==> config.mk <==
export PLATFORM = asap7
export DESIGN_NAME = debug_capture_framer
export DESIGN_NICKNAME = d
export VERILOG_FILES = /design/src/rtl/debug_capture_framer.sv
export SDC_FILE = /design/constraint.sdc
export NUM_CORES = 1
export LEC_CHECK = 0
export ABC_AREA = 1
export CAP_MARGIN = 10
export CORE_ASPECT_RATIO = 0.7
export CORE_UTILIZATION = 55
export CORNER = BC
export DETAILED_ROUTE_END_ITERATION = 12
export DONT_BUFFER_PORTS = 1
export GPL_TIMING_DRIVEN = 1
export PLACE_DENSITY = 0.73
export SLEW_MARGIN = 5
export SYNTH_ARGS = -nofsm -noshare
export SYNTH_HDL_FRONTEND = slang
export SYNTH_SLANG_ARGS = --single-unit
==> constraint.sdc <==
# times in ps, capacitances in fF
create_clock -name clk -period 399 [get_ports clk]
set_input_delay 0 -clock clk [delete_from_list [all_inputs] [get_ports clk]]
set_output_delay 0 -clock clk [all_outputs]
set_load 1 [all_outputs]
==> src/rtl/debug_capture_framer.sv <==
// Debug snapshot framer: picks one debug channel and writes framed bursts
// (header, FRAME_LEN samples, trailer) into a downstream FIFO write port.
// Frames start free-running, on an armed single shot, or on a value change.
module debug_capture_framer #(
  parameter int DATA_W     = 32,
  parameter int NUM_CH     = 4,
  parameter int FRAME_LEN  = 1024,
  parameter int FIFO_DEPTH = 4096,
  parameter int USEDW_W    = 13
) (
  input  logic                     clk,
  input  logic                     reset,
  input  logic [NUM_CH*DATA_W-1:0] debug_in,
  input  logic [7:0]               chan_sel,
  input  logic [1:0]               mode,
  input  logic                     arm,
  input  logic [USEDW_W-1:0]       fifo_wrusedw,
  output logic                     fifo_wrreq,
  output logic [DATA_W-1:0]        fifo_data,
  output logic                     busy,
  output logic [15:0]              frame_seq,
  output logic [15:0]              drop_count
);

  // Highest fill level that still leaves space for one complete frame.
  localparam int ROOM_MAX = FIFO_DEPTH - (FRAME_LEN + 2);
  localparam int CNT_W    = (FRAME_LEN > 1) ? $clog2(FRAME_LEN) : 1;

  localparam logic [1:0] MODE_FREE   = 2'b00;
  localparam logic [1:0] MODE_SINGLE = 2'b01;
  localparam logic [1:0] MODE_CHANGE = 2'b10;

  typedef enum logic [2:0] {
    S_IDLE,
    S_HEADER,
    S_PAYLOAD,
    S_TRAILER,
    S_GAP
  } state_t;

  state_t             state, state_n;
  logic [7:0]         live_ch;
  logic [7:0]         ch_q, ch_n;
  logic [DATA_W-1:0]  live_word;
  logic [DATA_W-1:0]  frame_word;
  logic [DATA_W-1:0]  header_word;
  logic [CNT_W-1:0]   cnt_q, cnt_n;
  logic [1:0]         gap_q, gap_n;
  logic [7:0]         chan_sel_q;
  logic               prev_valid;
  logic [DATA_W-1:0]  prev_word;
  logic               arm_pending;
  logic               room;
  logic               change_hit;
  logic               trigger;
  logic               start;
  logic               wrreq_n;
  logic [DATA_W-1:0]  data_n;
  logic               seq_inc;

  // Out-of-range channel selects fall back to channel 0.
  assign live_ch     = ({1'b0, chan_sel} < 9'(NUM_CH)) ? chan_sel : 8'd0;
  assign live_word   = debug_in[live_ch*DATA_W +: DATA_W];
  assign frame_word  = debug_in[ch_q*DATA_W +: DATA_W];
  assign header_word = DATA_W'({8'hA5, live_ch, frame_seq});
  assign room        = (32'(fifo_wrusedw) <= 32'(ROOM_MAX));

  // A channel switch invalidates the stored value for the cycle it happens,
  // so the first sample of the new channel never counts as a change.
  assign change_hit = prev_valid && (chan_sel == chan_sel_q) &&
                      (mode == MODE_CHANGE) && (live_word != prev_word);

  // Start condition for the current mode; only acted upon in IDLE with room.
  always_comb begin
    trigger = 1'b0;
    case (mode)
      MODE_FREE:   trigger = 1'b1;
      MODE_SINGLE: trigger = arm_pending;
      MODE_CHANGE: trigger = change_hit;
      default:     trigger = 1'b0;
    endcase
    start = (state == S_IDLE) && room && trigger;
  end

  // State register.
  always_ff @(posedge clk) begin
    if (reset) state <= S_IDLE;
    else       state <= state_n;
  end

  // Next state and the next value of each registered output.
  always_comb begin
    // NOTE: every signal written here gets a default first so no latch is inferred.
    state_n = state;
    wrreq_n = 1'b0;
    data_n  = fifo_data;
    ch_n    = ch_q;
    cnt_n   = cnt_q;
    gap_n   = gap_q;
    seq_inc = 1'b0;
    case (state)
      S_IDLE: begin
        if (start) begin
          state_n = S_HEADER;
          wrreq_n = 1'b1;
          data_n  = header_word;
          ch_n    = live_ch;
        end
      end
      S_HEADER: begin
        state_n = S_PAYLOAD;
        wrreq_n = 1'b1;
        data_n  = frame_word;
        cnt_n   = '0;
      end
      S_PAYLOAD: begin
        wrreq_n = 1'b1;
        if (cnt_q == CNT_W'(FRAME_LEN - 1)) begin
          state_n = S_TRAILER;
          data_n  = '1;
        end else begin
          data_n = frame_word;
          cnt_n  = cnt_q + 1'b1;
        end
      end
      S_TRAILER: begin
        state_n = S_GAP;
        gap_n   = 2'd0;
        seq_inc = 1'b1;
      end
      S_GAP: begin
        if (gap_q == 2'd2) state_n = S_IDLE;
        else               gap_n   = gap_q + 2'd1;
      end
      default: state_n = S_IDLE;
    endcase
  end

  // Output registers, frame bookkeeping, arm and change tracking.
  always_ff @(posedge clk) begin
    // NOTE: non-blocking assignments so every register here samples pre-edge values.
    if (reset) begin
      fifo_wrreq  <= 1'b0;
      fifo_data   <= '0;
      busy        <= 1'b0;
      frame_seq   <= 16'd0;
      drop_count  <= 16'd0;
      ch_q        <= 8'd0;
      cnt_q       <= '0;
      gap_q       <= 2'd0;
      arm_pending <= 1'b0;
      prev_valid  <= 1'b0;
      prev_word   <= '0;
      chan_sel_q  <= 8'd0;
    end else begin
      fifo_wrreq <= wrreq_n;
      fifo_data  <= data_n;
      busy       <= (state_n != S_IDLE);
      ch_q       <= ch_n;
      cnt_q      <= cnt_n;
      gap_q      <= gap_n;
      if (seq_inc) frame_seq <= frame_seq + 16'd1;
      if (change_hit && !start && (drop_count != 16'hFFFF))
        drop_count <= drop_count + 16'd1;
      // A single-shot start consumes the request; arms seen in that same
      // cycle fold into the frame being started.
      if (start && (mode == MODE_SINGLE))
        arm_pending <= 1'b0;
      else if (arm && (mode == MODE_SINGLE))
        arm_pending <= 1'b1;
      prev_word  <= live_word;
      prev_valid <= 1'b1;
      chan_sel_q <= chan_sel;
    end
  end

endmodule
==> flow_summary.json, run 1 <==
{
  "vias": 17400,
  "period_share_pct": 96.2,
  "critical_path_class": "input pin to flip-flop",
  "min_path_type": "input pin to flip-flop",
  "cp-endpoint": "fifo_data[6]",
  "port_buffers": 0,
  "dp_slack_ps": 16.0,
  "dp_hpwl_um": 3700,
  "diodes": 0,
  "grt_use_m3_pct": 30.3,
  "synth_ff_type": "DFFHQNx1",
  "syn2layout_area_growth_pct": 23.0,
  "clockBufferDepth": 2,
  "gr-total-overflow": 0,
  "rsz0062_at_grt": "no",
  "slew_headroom_pct": 24.7,
  "synth_fp_nets": 1904,
  "ctsResizeCount": 0,
  "cts_tree": "done",
  "htreeDepth": 4,
  "drc": 0,
  "p_leak_uw": 0.148,
  "numCtsBuffers": 17,
  "drive_gt1_share_pct": 30.5,
  "synth_adder_area_share_pct": 0,
  "synth_comb_area_leader": "simple AND/OR/NAND/NOR gates",
  "finClkSkew_ps": 6.75,
  "max_cap_violations": 0,
  "grt_usage_pct": 15.4,
  "routed_via_density": 7.51,
  "synth_warnings": 1,
  "avgSynthCellArea_um2": 0.107,
  "ys_seq_area_share_pct": 19.5,
  "peakVddDrop_mv": 5.91,
  "synth_compound_area_share_pct": 31.8,
  "postCtsSetupRepairBufs": 0,
  "layout_commonest_cell": "BUFx2",
  "r2r_end": "drop_count[10]",
  "n_fill_cell": 1670,
  "grt_pass1_vias": 15200,
  "synth_area_um2": 187,
  "layout_setup_ws_ps": 15.1,
  "route.m3.wl_um": 2650,
  "synthArstFlopShare_pct": 0,
  "totalWireLength_um": 5620,
  "gp_congestion": 0.595,
  "crit_path_max_fanout": 21,
  "grt_max_degree": 54,
  "hold_buffers": 370,
  "rows": 56,
  "antenna_left": 0,
  "holdPathStages": 7,
  "synth-xor-area-share_pct": 1.39,
  "status": "finished, final reports clean",
  "die_w_um": 24.0,
  "setup-violations-final": 0,
  "drtIter0Drc": 407,
  "wl_m2_um": 1760,
  "worst-r2r-setup-slack_ps": 48,
  "clk_latency_ps": 64,
  "fmax_mhz": 2600,
  "worstMarginPinSlew_ps": 241,
  "seqCellArea_um2": 36.5,
  "cts_sinks": 125,
  "required_ps": 446,
  "hold_violations": 0,
  "core-area_um2": 332,
  "crit_arrival_ps": 431,
  "busiest_layer": "M2",
  "io_pins": 220,
  "cts_root_buf": "BUFx8",
  "grtUsagem2_pct": 34.0,
  "min_period_ps": 384,
  "clkSlewWorstSetupHoldPaths_ps": 10,
  "synth-simple-area-share_pct": 35.7,
  "fin_tns_setup_ps": 0,
  "use_m4_pct": 6.81,
  "synth-seq-cells": 125,
  "dieHeight_um": 17.4,
  "routedWlPerCell_um": 2.43,
  "timing.rr.start": "drop_count[0]",
  "start_util_pct": 56.2,
  "drv_slew": 0,
  "multiInputGateArea_um2": 129,
  "finalNetCount": 2344,
  "first_pass_iters": 5,
  "final_cell_mix": "BUFx2, INVx1, NAND2x1",
  "critPathLaunchType": "input pin",
  "ff2ff_path_depth": 14,
  "design.die.area_um2": 418,
  "grt_pass1_wl_um": 8120,
  "synth_cells": 1750,
  "ys_types": 37,
  "power_density_mw_per_mm2": 7600,
  "routed-wl-m4_um": 967,
  "startpoint": "chan_sel[3]",
  "cp-end-kind": "flip-flop"
}
-- worst min-delay path by stage --
stage | startpoint | to | slack [ps]
2_1_floorplan | chan_sel[7] | chan_sel_q[7] | 2
3_3_place_gp | chan_sel[5] | chan_sel_q[5] | 3
3_5_place_dp | reset | cnt_q[2] | 2
4_1_cts | chan_sel[3] | chan_sel_q[3] | -30
5_1_grt | debug_in[26] | prev_word[26] | 0.6
6_report | debug_in[26] | prev_word[26] | 1
-- flip-flops by register name (all words and copies together) (netlist names), 2 cells and up --
| register | flops |
|---|---|
| ch_q | 2 |
| chan_sel_q | 8 |
| cnt_q | 10 |
| drop_count | 16 |
| fifo_data | 32 |
| frame_seq | 16 |
| gap_q | 2 |
| prev_word | 32 |
| state | 3 |
-- area by class of cell --
type | count | area share, %
timing repair buffer | 524 | 17.3
multi-input combinational | 1224 | 56.1
clock buffer | 21 | 2.98
tap | 112 | 1.42
inverter | 298 | 5.72
clock inverter | 11 | 0.648
sequential | 125 | 15.9
-- critical path, stage by stage --
cell	delay (ps)
BUFx2	10
BUFx2	19
NOR2x2	14
NAND2x2	26
NOR2x2	33
NAND2x1	39
BUFx6f	27
NAND2x1	11
NAND2x1	14
BUFx2	16
NAND2x1	8
XOR2x2	26
NOR2x1	11
NAND2x1	14
NOR2x1	10
NAND2x1	11
OAI21x1	11
AOI21x1	11
BUFx3	31
OAI21x1	12
BUFx2	17
AOI21x1	8
BUFx2	19
-- kinds of logic after synthesis --
group                     after synthesis
AOI/OAI and AO/OA                     503
buffers and inverters                 401
and+or+nand+nor                       705
DFF                                   125
xor gates and xnor gates               16
-- metrics by stage --
step / cell area [um^2] / utilization (%) / power, uW / cells / hold slack, ps
finish: 230 / 69.1 / 1750 / 2315 / 1.06
detailed placement: 186 / 56.0 / 833 / 1800 / 1.75
CTS: 221 / 66.6 / 1710 / 2202 / -29.8
global route: 230 / 69.1 / 1780 / 2315 / 0.644
global placement: 186 / 56.0 / 830 / 1800 / 2.55
floorplan: 187 / - / 808 / 1750 / 1.53
-- where the power goes --
group	internal, uW	leakage (uW)	switching [uW]
clock network	519	0.00781	278
registers	490	0.0204	12.9
logic	196	0.120	250
total	1200	0.148	541
-- per-layer routing --
metal	vias up	share of wire, %
M1	6537	-
M7	-	0
M4	225	17
M3	1582	47
M6	0	0
M2	9036	31
M5	0	4.4
-- cell usage after synthesis, types with 9 or more instances --
| cell type | instances | area share [%] |
|---|---|---|
| INVx1 | 295 | 6.9 |
| OAI21x1 | 122 | 7.6 |
| NAND3x1 | 31 | 2.7 |
| OAI22x1 | 9 | 0.70 |
| AOI21x1 | 191 | 12 |
| NAND2x1 | 259 | 12 |
| AO32x1 | 18 | 1.1 |
| AND2x2 | 36 | 1.7 |
| BUFx2 | 69 | 2.7 |
| AOI221x1 | 9 | 0.98 |
| AO21x1 | 62 | 2.9 |
| NOR2x1 | 258 | 12 |
| NOR3x1 | 16 | 1.4 |
| AND3x1 | 60 | 2.8 |
| BUFx3 | 21 | 0.98 |
| AOI22x1 | 18 | 1.4 |
| OR4x1 | 22 | 1.2 |
| DFFHQNx1 | 125 | 20 |
| XOR2x2 | 12 | 1.0 |
| BUFx6f | 9 | 0.70 |
| OA21x2 | 41 | 2.2 |
| AOI211x1 | 24 | 2.2 |
Power figures use the tool's default switching activity.
==> run 2: changes to the inputs <==
==> constraint.sdc (replaced) <==
# times in ps, capacitances in fF
create_clock -name clk -period 372 [get_ports clk]
set_input_delay 0 -clock clk [delete_from_list [all_inputs] [get_ports clk]]
set_output_delay 0 -clock clk [all_outputs]
set_load 1 [all_outputs]
==> flow_summary.json, run 2 (synthesized netlist as in run 1, its figures left out) <==
{
  "status": "finished, violations left",
  "violations": "negative hold slack",
  "start_util_pct": 56.2,
  "routed_via_density": 7.54,
  "required_ps": 418,
  "finClkSkew_ps": 5.36,
  "drive_gt1_share_pct": 29.6,
  "slew_headroom_pct": 29.8,
  "core-area_um2": 332,
  "grt_usage_pct": 15.4,
  "clockBufferDepth": 2,
  "holdPathStages": 7,
  "whs_ps": -0.0539,
  "cp-end-kind": "flip-flop",
  "numCtsBuffers": 17,
  "critical_path_class": "input pin to flip-flop",
  "worstMarginPinSlew_ps": 225,
  "vias": 17200,
  "hold_violations": 1,
  "fin_util_pct": 68.4,
  "grt_max_degree": 54,
  "dp_hpwl_um": 3710,
  "cts_root_buf": "BUFx8",
  "io_pins": 220,
  "power_density_mw_per_mm2": 8310,
  "drv_slew": 0,
  "fin_tns_setup_ps": 0,
  "peakVddDrop_mv": 8.23,
  "cts_tree": "done",
  "gr-total-overflow": 0,
  "setup-violations-final": 0,
  "clk_latency_ps": 60,
  "min_period_ps": 371,
  "dieHeight_um": 17.4,
  "critPathLaunchType": "input pin",
  "first_pass_iters": 6,
  "final_cell_mix": "BUFx2, INVx1, NAND2x1",
  "crit_arrival_ps": 417,
  "min_path_type": "input pin to flip-flop",
  "startpoint": "chan_sel[7]",
  "design.die.area_um2": 418,
  "clkSlewWorstSetupHoldPaths_ps": 11,
  "rsz0062_at_grt": "no",
  "timing.rr.start": "drop_count[0]",
  "crit_path_max_fanout": 20,
  "htreeDepth": 4,
  "gp_congestion": 0.605,
  "rows": 56,
  "die_w_um": 24.0,
  "fmax_mhz": 2700,
  "period_share_pct": 99.7,
  "port_buffers": 0,
  "cts_sinks": 125,
  "drc": 0,
  "antenna_left": 0,
  "syn2layout_area_growth_pct": 21.8,
  "routedWlPerCell_um": 2.42,
  "layout_commonest_cell": "BUFx2",
  "p_leak_uw": 0.146,
  "hp-start": "debug_in[19]",
  "drtIter0Drc": 314,
  "grt_pass1_vias": 15400,
  "totalWireLength_um": 5540,
  "grt_pass1_wl_um": 8100,
  "reg_top3": "fifo_data: 32 flops, prev_word: 32 flops",
  "ff2ff_path_depth": 14,
  "finalNetCount": 2315,
  "diodes": 0,
  "max_cap_violations": 0
}
==> run 2: final cells by class <==
type                            count  area (um^2)
Multi-Input combinational cell   1224          129
Fill cell                        1691          105
Timing Repair Buffer              495         37.7
Sequential cell                   125         36.5
Inverter                          298         13.1
Clock buffer                       28         7.90
Tap cell                          112         3.27
Clock inverter                      4        0.321
==> run 2: where the power goes <==
part	switching [uW]	leakage [uW]	internal (uW)
sequential	13.8	0.0204	526
combinational	266	0.118	208
clock	269	0.00809	608
total	549	0.146	1340
==> run 2: through the flow <==
step	total power, uW	cell area, um^2	setup slack (ps)	std cells
2_1_floorplan	866	187	54.0	1750
3_3_place_gp	890	185	9.97	1794
3_5_place_dp	893	185	2.49	1794
4_1_cts	1860	221	4.13	2195
5_1_grt	1930	227	1.80	2286
6_report	1890	227	1.16	2286
==> run 2: metal layers <==
layer	wire length (um)	share of wire, %	GRT usage (%)	vias to the layer above
M5	262	4.7	4.44	2
M4	943	17	7.04	226
M2	1720	31	33.2	8930
M3	2610	47	30.4	1600
M6	0	0	0	0
M1	-	-	-	6477
M7	0	0	0	-
==> run 2: worst paths after layout <==
check                        to  slack, ps
setup reg to reg  drop_count[8]         20
hold / removal    prev_word[19]      -0.05
hold reg to reg        cnt_q[7]         47
setup / recovery  fifo_data[15]          1
==> run 2: worst max-delay path, cell delays in order <==
cell,delay (ps)
BUFx2,11
BUFx2,15
NOR2x2,13
NAND2x2,20
BUFx3,20
NOR3x2,14
BUFx6f,24
BUFx6f,27
NAND2x1,23
AOI21x1,14
INVx1,12
AOI21x1,9
NOR2x1,11
NOR2x1,11
NAND2x1,12
NOR2x1,11
NAND2x1,12
OAI21x1,10
AOI21x1,9
BUFx2,14
BUFx2,20
BUFx12f,19
OAI21x1,9
BUFx2,16
AOI21x1,8
BUFx2,18
==> run 2: repair_timing <==
action | CTS | global route
gates resized for setup | 0 | 3
hold endpoints to repair | 114 | 33
setup buffers | 0 | 5
setup endpoints to repair | 0 | 17
hold buffers | 369 | 86
==> run 3: changes to the inputs <==
--- a/config.mk
+++ b/config.mk
@@ -8,6 +8,7 @@
 export ABC_AREA = 1
 export CAP_MARGIN = 10
 export CORE_ASPECT_RATIO = 0.7
+export CORE_MARGIN = 2
 export CORE_UTILIZATION = 55
 export CORNER = BC
 export DETAILED_ROUTE_END_ITERATION = 12
==> flow_summary.json, run 3 (synthesized netlist as in run 1, its figures left out) <==
{
  "n_fill_cell": 1669,
  "ctsResizeCount": 0,
  "first_pass_iters": 4,
  "core-area_um2": 331,
  "cts_root_buf": "BUFx8",
  "crit_path_max_fanout": 20,
  "clockBufferDepth": 2,
  "routedWlPerCell_um": 2.55,
  "final_cell_mix": "BUFx2, INVx1, NAND2x1",
  "reg_top3": "fifo_data: 32 flops, prev_word: 32 flops",
  "status": "finished, violations left",
  "start_util_pct": 56.3,
  "power_density_mw_per_mm2": 8520,
  "grt_usage_pct": 13.2,
  "whs_ps": -0.0713,
  "min_path_type": "input pin to flip-flop",
  "hp-start": "debug_in[89]",
  "drive_gt1_share_pct": 30.0,
  "crit_family": "simple AND/OR/NAND/NOR gates",
  "dp_slack_ps": 9.54,
  "htreeDepth": 4,
  "diodes": 0,
  "period_share_pct": 96.8,
  "gr-total-overflow": 0,
  "dieHeight_um": 19.4,
  "peakVddDrop_mv": 8.72,
  "startpoint": "drop_count[0]",
  "critPathLaunchType": "flip-flop",
  "dp_hpwl_um": 3950,
  "postCtsSetupRepairBufs": 0,
  "hold_buffers": 367,
  "worstMarginPinSlew_ps": 247,
  "numCtsBuffers": 17,
  "design.die.area_um2": 505,
  "rsz0062_at_grt": "no",
  "clk_latency_ps": 62,
  "drtIter0Drc": 361,
  "totalWireLength_um": 5860,
  "port_buffers": 0,
  "timing.rr.start": "drop_count[0]",
  "min_period_ps": 360,
  "cts_sinks": 125,
  "crit_arrival_ps": 411,
  "fmax_mhz": 2780,
  "setup-violations-final": 0,
  "grt_pass1_vias": 15300,
  "die_w_um": 26.0,
  "cpMostUsedCell": "NOR2x1",
  "multiInputGateArea_um2": 129,
  "layout_setup_ws_ps": 11.9,
  "finalNonFillerCells": 2300,
  "clkSlewWorstSetupHoldPaths_ps": 9,
  "syn2layout_area_growth_pct": 22.7,
  "cts_tree": "done",
  "critical_path_class": "flip-flop to flip-flop",
  "hold_violations": 1,
  "rows": 56,
  "crit_buf_inv": 2,
  "grt_pass1_wl_um": 8440,
  "vias": 17500,
  "io_pins": 220,
  "finalNetCount": 2330,
  "required_ps": 423,
  "seqCellArea_um2": 36.5,
  "p_leak_uw": 0.147,
  "cpPeakStageDelay_ps": 46,
  "max_cap_violations": 0,
  "finClkSkew_ps": 6.36,
  "cp-end-kind": "flip-flop",
  "grt_max_degree": 98,
  "place_inst": 1798,
  "fin_tns_setup_ps": 0,
  "drc": 0,
  "gp_congestion": 0.597,
  "crit_slowest_cell": "DFFHQNx1",
  "slew_headroom_pct": 22.9,
  "layout_commonest_cell": "BUFx2",
  "drv_slew": 0,
  "crit_chain": "NOR2x1 > AND3x1 > AND3x1 > AND3x1 > AND2x2 > NAND2x1 > INVx1 > NAND2x1 > NOR2x1 > NOR2x1 > NAND2x2 > INVx2 > AO21x1 > NOR2x1",
  "antenna_left": 0,
  "routed_via_density": 7.59,
  "fin_util_pct": 69.1,
  "violations": "negative hold slack"
}
run 3: area by class of cell:
type	count	area share, %
clock inverters	6	0.248
clock buffers	25	3.58
inverters	298	5.74
flip-flops and latches	125	15.9
well taps	112	1.43
repair buffers	510	16.9
multi-input cells	1224	56.2
run 3: tightest hold or removal path: cells and delay by family:
family,cells,cell delay (ps)
AOI/OAI and AO/OA,3,31
buffers and inverters,3,40
run 3: path summary, 6_finish.rpt:
| check | cells past startpoint | end | slack [ps] |
|---|---|---|---|
| max | 14 | drop_count[2] | 12 |
| min | 6 | fifo_data[25] | -0.07 |
| max reg2reg | 14 | drop_count[2] | 12 |
| min reg2reg | 2 | cnt_q[7] | 47 |
run 3: where the power goes:
group          switching, uW  internal (uW)  total (uW)  leakage (uW)
clock                    278            654         933       0.00878
sequential              13.7            526         540        0.0204
combinational            267            213         480         0.118
total                    559           1390        1950         0.147
run 3: per-stage QoR:
step	total power [uW]	hold slack [ps]	area [um^2]
2_1_floorplan	866	1.53	187
3_3_place_gp	891	3.21	186
3_5_place_dp	894	3.42	186
4_1_cts	1920	-29.6	221
5_1_grt	1990	0.00267	229
6_report	1950	-0.0713	229
run 3: layer usage:
layer / global-route usage, % / routed length [um] / up-vias
M1: - / - / 6507
M2: 28.1 / 1780 / 9134
M3: 25.5 / 2750 / 1571
M4: 6.33 / 1010 / 238
M5: 4.70 / 313 / 2
M6: 0 / 3 / 0
M7: 0 / 0 / -
